## config.mk

```make
export PLATFORM = asap7
export DESIGN_NAME = ni_output_queue
export DESIGN_NICKNAME = d
export VERILOG_FILES = /design/src/rtl/ni_output_queue_pkg.sv /design/src/rtl/ni_rr_arbiter.sv /design/src/rtl/ni_output_queue.sv
export SDC_FILE = /design/constraint.sdc
export NUM_CORES = 1
export LEC_CHECK = 0
export BUFFER_PORTS_ARGS = -buffer_cell BUFx3_ASAP7_75t_R
export CAP_MARGIN = 30
export CORE_ASPECT_RATIO = 0.5
export CORE_MARGIN = 1.5
export CORE_UTILIZATION = 57
export CORNER = TC
export DETAILED_ROUTE_END_ITERATION = 10
export PLACE_DENSITY_LB_ADDON = 0.25
export SETUP_SLACK_MARGIN = 20.0
export SKIP_LAST_GASP = 1
export SYNTH_ARGS = -nofsm -noshare
export SYNTH_HDL_FRONTEND = slang
export SYNTH_SLANG_ARGS = --single-unit
```

## constraint.sdc

```tcl
# times in ps, capacitances in fF
create_clock -name clk -period 400 [get_ports clk]
set_clock_uncertainty 10 [all_clocks]
set_input_delay 80 -clock clk [delete_from_list [all_inputs] [get_ports clk]]
set_output_delay 80 -clock clk [all_outputs]
set_load 2 [all_outputs]
```

## src/rtl/ni_output_queue_pkg.sv

```systemverilog
// rtl/ni_output_queue_pkg.sv - shared types and width helpers for the NI output queue
//
// Purpose: router info codes carried in the packet info field, plus small
//   constant functions used to size pointers and counters.
// Ports: none (package).
package ni_output_queue_pkg;

  // Packet type codes placed in the info field by the PE controller.
  typedef enum logic [3:0] {
    ROUTER_INFO_ACT      = 4'h0,
    ROUTER_INFO_PSUM     = 4'h1,
    ROUTER_INFO_FIN_COMP = 4'h2,
    ROUTER_INFO_READ     = 4'h3
  } router_info_e;

  // Index width for n items; a single item still needs a 1-bit signal.
  function automatic int idx_width(input int n);
    return (n > 1) ? $clog2(n) : 1;
  endfunction

  // Width of a counter that must hold values 0..n inclusive.
  function automatic int cnt_width(input int n);
    return $clog2(n + 1);
  endfunction

endpackage

```

## src/rtl/ni_rr_arbiter.sv

```systemverilog
// rtl/ni_rr_arbiter.sv - one-hot source arbiter, round-robin or fixed priority
//
// Purpose: picks one requesting source per cycle. In round-robin mode the
//   search starts at an internal pointer that moves just past the winner
//   whenever the grant is accepted; in fixed mode index 0 always wins.
// Ports:
//   clk, rst_n  clock, async active-low reset (pointer -> 0)
//   req         per-source request (already masked by queue-full)
//   accept      the current grant was taken this cycle
//   grant       one-hot grant, zero when nothing requests
module ni_rr_arbiter
  import ni_output_queue_pkg::*;
#(
  parameter int NUM_SRC = 4,
  parameter bit RR_MODE = 1'b1
) (
  input  logic               clk,
  input  logic               rst_n,
  input  logic [NUM_SRC-1:0] req,
  input  logic               accept,
  output logic [NUM_SRC-1:0] grant
);

  localparam int PW = idx_width(NUM_SRC);

  logic [PW-1:0] ptr;
  logic [PW-1:0] start;
  logic [PW-1:0] grant_idx;
  logic [PW-1:0] idx;
  logic          found;
  int            j;

  // Walk the sources starting at `start`, wrapping by subtraction so that
  // non-power-of-two source counts also work.
  always_comb begin
    grant     = '0;
    grant_idx = '0;
    found     = 1'b0;
    idx       = '0;
    j         = 0;
    start     = RR_MODE ? ptr : '0;
    for (int i = 0; i < NUM_SRC; i++) begin
      j = int'(start) + i;
      if (j >= NUM_SRC) j = j - NUM_SRC;
      idx = PW'(j);
      if (!found && req[idx]) begin
        found      = 1'b1;
        grant[idx] = 1'b1;
        grant_idx  = idx;
      end
    end
  end

  always_ff @(posedge clk or negedge rst_n) begin
    if (!rst_n) begin
      ptr <= '0;
    end else if (accept) begin
      if (grant_idx == PW'(NUM_SRC - 1)) ptr <= '0;
      else                               ptr <= grant_idx + PW'(1);
    end
  end

endmodule

```

## src/rtl/ni_output_queue.sv

```systemverilog
// rtl/ni_output_queue.sv - PE network-interface output queue with credit flow control
//
// Purpose: arbitrates NUM_SRC packet sources, buffers accepted packets in a
//   FIFO_DEPTH queue and drains them to the leaf router, one packet per
//   credit.
// Ports:
//   clk, rst_n         clock, async active-low reset
//   src_valid          per-source packet valid
//   src_info/addr/data per-source packet fields, packed source-major
//   src_ready          one-hot grant; packet taken when valid & ready
//   downstream_credit  one credit returned by the router this cycle
//   router_rdy         at least one credit available
//   out_data_valid     one-cycle strobe per packet sent to the router
//   out_data           {info, addr, data}, zero when not valid
//   fifo_count         queue occupancy
module ni_output_queue
  import ni_output_queue_pkg::*;
#(
  parameter int NUM_SRC     = 4,
  parameter int INFO_W      = 4,
  parameter int ADDR_W      = 16,
  parameter int DATA_W      = 16,
  parameter int FIFO_DEPTH  = 4,
  parameter int CREDIT_INIT = 8,
  parameter bit RR_MODE     = 1'b1
) (
  input  logic                             clk,
  input  logic                             rst_n,
  input  logic [NUM_SRC-1:0]               src_valid,
  input  logic [NUM_SRC*INFO_W-1:0]        src_info,
  input  logic [NUM_SRC*ADDR_W-1:0]        src_addr,
  input  logic [NUM_SRC*DATA_W-1:0]        src_data,
  output logic [NUM_SRC-1:0]               src_ready,
  input  logic                             downstream_credit,
  output logic                             router_rdy,
  output logic                             out_data_valid,
  output logic [INFO_W+ADDR_W+DATA_W-1:0]  out_data,
  output logic [$clog2(FIFO_DEPTH):0]      fifo_count
);

  localparam int PKT_W = INFO_W + ADDR_W + DATA_W;
  localparam int AW    = idx_width(FIFO_DEPTH);
  localparam int CNT_W = $clog2(FIFO_DEPTH) + 1;
  localparam int CW    = cnt_width(CREDIT_INIT);

  logic [PKT_W-1:0]   mem [FIFO_DEPTH];
  logic [AW-1:0]      wr_ptr;
  logic [AW-1:0]      rd_ptr;
  logic [CW-1:0]      credit_count;
  logic               full;
  logic               empty;
  logic               enq;
  logic               deq;
  logic [NUM_SRC-1:0] req;
  logic [NUM_SRC-1:0] grant;
  logic [PKT_W-1:0]   in_pkt;

  assign full  = (fifo_count == CNT_W'(FIFO_DEPTH));
  assign empty = (fifo_count == '0);

  // Full blocks every grant, even when the head leaves this same cycle;
  // this keeps the write path free of any dependency on the credit state.
  assign req = full ? '0 : src_valid;
  assign enq = |grant;
  assign deq = !empty && (credit_count != '0);

  assign src_ready  = rst_n ? grant : '0;
  assign router_rdy = (credit_count != '0);

  ni_rr_arbiter #(
    .NUM_SRC (NUM_SRC),
    .RR_MODE (RR_MODE)
  ) u_arb (
    .clk    (clk),
    .rst_n  (rst_n),
    .req    (req),
    .accept (enq),
    .grant  (grant)
  );

  // One-hot grant makes an OR-mux sufficient.
  always_comb begin
    in_pkt = '0;
    for (int i = 0; i < NUM_SRC; i++) begin
      if (grant[i]) begin
        in_pkt = in_pkt | {src_info[i*INFO_W +: INFO_W],
                           src_addr[i*ADDR_W +: ADDR_W],
                           src_data[i*DATA_W +: DATA_W]};
      end
    end
  end

  // Storage has no reset; occupancy and pointers define what is valid.
  always_ff @(posedge clk) begin
    if (enq) mem[wr_ptr] <= in_pkt;
  end

  always_ff @(posedge clk or negedge rst_n) begin
    if (!rst_n) begin
      wr_ptr         <= '0;
      rd_ptr         <= '0;
      fifo_count     <= '0;
      credit_count   <= CW'(CREDIT_INIT);
      out_data_valid <= 1'b0;
      out_data       <= '0;
    end else begin
      if (enq) wr_ptr <= wr_ptr + AW'(1);
      if (deq) rd_ptr <= rd_ptr + AW'(1);

      case ({enq, deq})
        2'b10:   fifo_count <= fifo_count + CNT_W'(1);
        2'b01:   fifo_count <= fifo_count - CNT_W'(1);
        default: fifo_count <= fifo_count;
      endcase

      out_data_valid <= deq;
      out_data       <= deq ? mem[rd_ptr] : '0;

      // A return and a spend in the same cycle cancel out.
      if (downstream_credit && !deq) begin
        if (credit_count != CW'(CREDIT_INIT)) credit_count <= credit_count + CW'(1);
      end else if (!downstream_credit && deq) begin
        credit_count <= credit_count - CW'(1);
      end
    end
  end

  // A credit returned while all credits are already held is a router bug.
  always_ff @(posedge clk) begin
    if (rst_n && downstream_credit && !deq) begin
      assert (credit_count != CW'(CREDIT_INIT));
    end
  end

endmodule

```

==> summary.txt <==
Run status
  • Status: complete, but fails checks
  • Violations in the final reports: setup timing

Worst setup path
  • CP max stage cell: DFFASRHQNx1
  • CP Class: register to output pin
  • Critical path launch point type: register
  • Max stage delay on crit path: 66 ps
  • Worst reg-to-reg path cell count: 12
  • Req. time, crit path: 310 ps
  • Critical path cell sequence: BUFx6f -> AND2x4 -> AO21x2 -> OAI21x1 -> AND5x2 -> OR2x2 -> AND2x4 -> BUFx6f
  • RR Endpoint: mem[1][0]
  • WP buf/inv: 2
  • Peak fanout along the critical path: 5
  • Reg2reg setup slack: -27 ps
  • Crit path from: u_arb.ptr[0]
  • Worst flop-to-flop path startpoint: u_arb.ptr[0]
  • Arrival time worst endpoint: 352 ps
  • Critical path's top delay family: simple AND/OR/NAND/NOR gates
  • Setup crit end kind: output pin

Min path
  • Hold EP: mem[3][17]
  • Hold Crit Class: input port to register
  • Worst hold start: src_addr[1]
  • Worst Hold Depth: 3

Floorplan
  • Die X-Extent: 25.2 microns
  • Rows: 40
  • Full die area: 355 sq um
  • Starting Density: 0.587
  • I/O Pins: 196
  • Chip Height: 14.1 microns
  • Core Area: 239 sq um

Power
  • Leak: 170 nW
  • Pwr Total: 0.00490 W
  • Switching power: 0.00180 W
  • Clock power frac: 0.114
  • Max VDD drop: 9.51 mV
  • Combinational share of power: 0.596
  • P_int: 0.00310 W
  • Sw frac: 0.368
  • PD cells: 26200 nW/um^2
  • Sequential share of power: 0.290

Final layout
  • Layout fillers: 972
  • Total area of sequential cells: 60.9 sq um
  • N_diodes: 0
  • Post-route core utilization: 0.784
  • Final nets: 1498
  • Share of layout cells above drive strength 1: 0.596
  • Footprint of the multi-input gates: 74.1 sq um
  • Synth-to-layout area growth: 33.5%
  • Filler-free cell count of the finished design: 1438

Global route
  • Global route overflow: 0
  • Vias in the first global route: 10400
  • First-pass GRT wire length: 5.62 mm
  • GRT Overall Usage: 0.126
  • Largest net degree at the start of global routing: 105

STA
  • Setup TNS: -2629 ps
  • Period minus WS final: 442 ps
  • RSZ-0062 raised after global routing: yes
  • Slew at the pin closest to its max-slew limit: 201 ps
  • WHS: 40.5 ps
  • PnR worst setup slack: -42.1 ps
  • Max-slew headroom: 0.373
  • Endpoints failing setup: 152
  • Endpoints failing hold: 0
  • Maximum clock rate: 2.26 GHz
  • Final period util: 1.11
  • Fin. max-slew vios: 0

Routing
  • DRT iter0 DRCs: 201
  • Vias/cell: 7.75
  • Residual DRC count: 0
  • WL/cell: 2.65 microns
  • TritonRoute pass-1 iters: 4
  • Post-DRT Antenna Nets: 0
  • Vias: 11100
  • DRT Wirelength: 3.82 mm

Synthesis
  • Synth top area cells: DFFHQNx1 (30%), NAND2x1 (14%), DFFASRHQNx1 (14%)
  • Leading area contributor after synthesis: DFFHQNx1
  • Simple-Gate Fraction of Synth Area: 0.179
  • Top cells by count, synth: NAND2x1 (228), OA21x2 (183), DFFHQNx1 (144)
  • Most common cell in the netlist: NAND2x1
  • Post-synthesis async set-or-reset flop share: 0.258
  • Syn avg cell area: 0.135 sq um
  • Ys flop type: DFFHQNx1
  • Main combinational cell family by area after synthesis: compound AO/OA/AOI/OAI gates
  • Area of the mapped netlist: 140 sq um
  • Mapped Cells: 1038
  • Xor/xnor share of the synthesized area: 0.00800
  • Flops & latches, synth: 194
  • Compound-Gate Fraction of Synth Area: 0.287
  • YS warnings: 1
  • Distinct cells, synth: 40
  • Yosys top cell area share: 0.299
  • Post-synthesis sequential area ratio: 0.434
  • Post-synthesis adder-cell area fraction: 0.00291

Placement
  • IO Port Bufs: 195
  • HPWL Detailed: 2.08 mm
  • Routability Congestion: 0.538
  • Dpl cells: 1321

Clock network
  • Max Root-Sink Buffers: 2
  • CTS tree: built
  • Inserted Clock Buffers: 17
  • Num Clock Sinks: 194
  • Clock-pin slew on the worst setup and hold paths: 15 ps
  • Root Driver: BUFx8
  • Skew-Pair Late Insertion Delay: 80 ps
  • CTS H-tree depth: 4
  • CTS Hold Bufs: 0

Job
  • Max-cap violations: 0
==> flip-flops by register name (all words and copies together) (netlist names) <==
signal / flops
out_data_valid: 1
wr_ptr: 2
rd_ptr: 2
credit_count: 4
u_arb.ptr: 2
out_data: 36
mem: 144
fifo_count: 3
==> cell type report <==
class | instances | area share
tie | 50 | 0.0117
clock inverter | 12 | 0.00646
timing repair buffer | 313 | 0.189
inverter | 125 | 0.0295
sequential | 194 | 0.325
clock buffer | 20 | 0.0304
multi-input combinational | 644 | 0.395
tap | 80 | 0.0124
==> power groups by stage <==
| stage | Combinational (W) | Sequential, W | Clock [W] |
|---|---|---|---|
| floorplan | 0.00194 | 0.00136 | 0 |
| global placement | 0.00220 | 0.00137 | 0 |
| detailed placement | 0.00222 | 0.00137 | 0 |
| CTS | 0.00274 | 0.00138 | 0.000555 |
| global route | 0.00302 | 0.00144 | 0.000574 |
| finish | 0.00292 | 0.00142 | 0.000558 |
==> how the worst max path moves through the flow <==
| stage | endpoint | slack [ps] | cells past startpoint |
|---|---|---|---|
| floorplan | src_ready[0] | 20 | 9 |
| global placement | mem[2][12] | 8 | 10 |
| detailed placement | mem[0][31] | 2 | 10 |
| CTS | src_ready[1] | -43 | 8 |
| global route | src_ready[0] | -53 | 8 |
| finish | src_ready[0] | -42 | 8 |
==> worst reg2reg max path: stages, from the launching register on <==
cell	delay [ps]
DFFASRHQNx1	66
BUFx6f	28
AND2x4	22
AO21x2	28
OAI21x1	23
AND4x2	41
BUFx3	19
OAI21x1	17
BUFx3	29
AO31x2	41
BUFx6f	42
NAND2x1	21
OA21x2	24
==> stage by stage <==
stage	area, sq um	setup slack [ps]
after floorplan	143	20.5
after global placement	159	7.92
after detailed placement	159	1.62
after CTS	182	-43.5
after global routing	187	-52.6
final	187	-42.1
==> what timing repair did <==
item | 4_1_cts | 5_1_grt
gates cloned | 36 | 0
pin swaps | 17 | 19
resized for setup | 156 | 74
setup endpoints to repair | 146 | 153
setup buffers | 39 | 10
==> cell families (layout without fill, tap and decap cells) <==
kind of cell	count (synthesis)	count (layout)
flip-flops	194	194
AND/OR/NAND/NOR	278	278
adder cells (fa/ha/maj)	2	2
AO/OA/AOI/OAI	354	357
other	1	50
XOR/XNOR	7	7
buffers and inverters	202	470
==> layer usage <==
metal / GRT usage / up-vias / wire (microns)
M1: - / 4082 / -
M2: 0.274 / 5844 / 1190
M3: 0.258 / 1014 / 1860
M4: 0.0348 / 204 / 536
M5: 0.0483 / 0 / 229
M6: 0 / 0 / 0
M7: 0 / - / 0
==> cell usage in the layout, fill, tap and decap left out, types with 8 or more instances in the layout <==
cell | Yosys | routed
TIEHIx1 | 1 | 50
INVx1 | 123 | 122
DFFHQNx1 | 144 | 144
AO21x1 | 21 | 15
DFFASRHQNx1 | 50 | 50
AO222x2 | 36 | 36
NOR2x1 | 8 | 8
BUFx12f | 2 | 29
BUFx6f | 9 | 51
BUFx3 | 18 | 227
BUFx16f | 0 | 16
INVx3 | 1 | 9
NAND2x2 | 1 | 103
AO21x2 | 29 | 35
OA211x2 | 72 | 72
NAND2x1 | 228 | 126
OA21x2 | 183 | 183
Power figures use the tool's default switching activity.
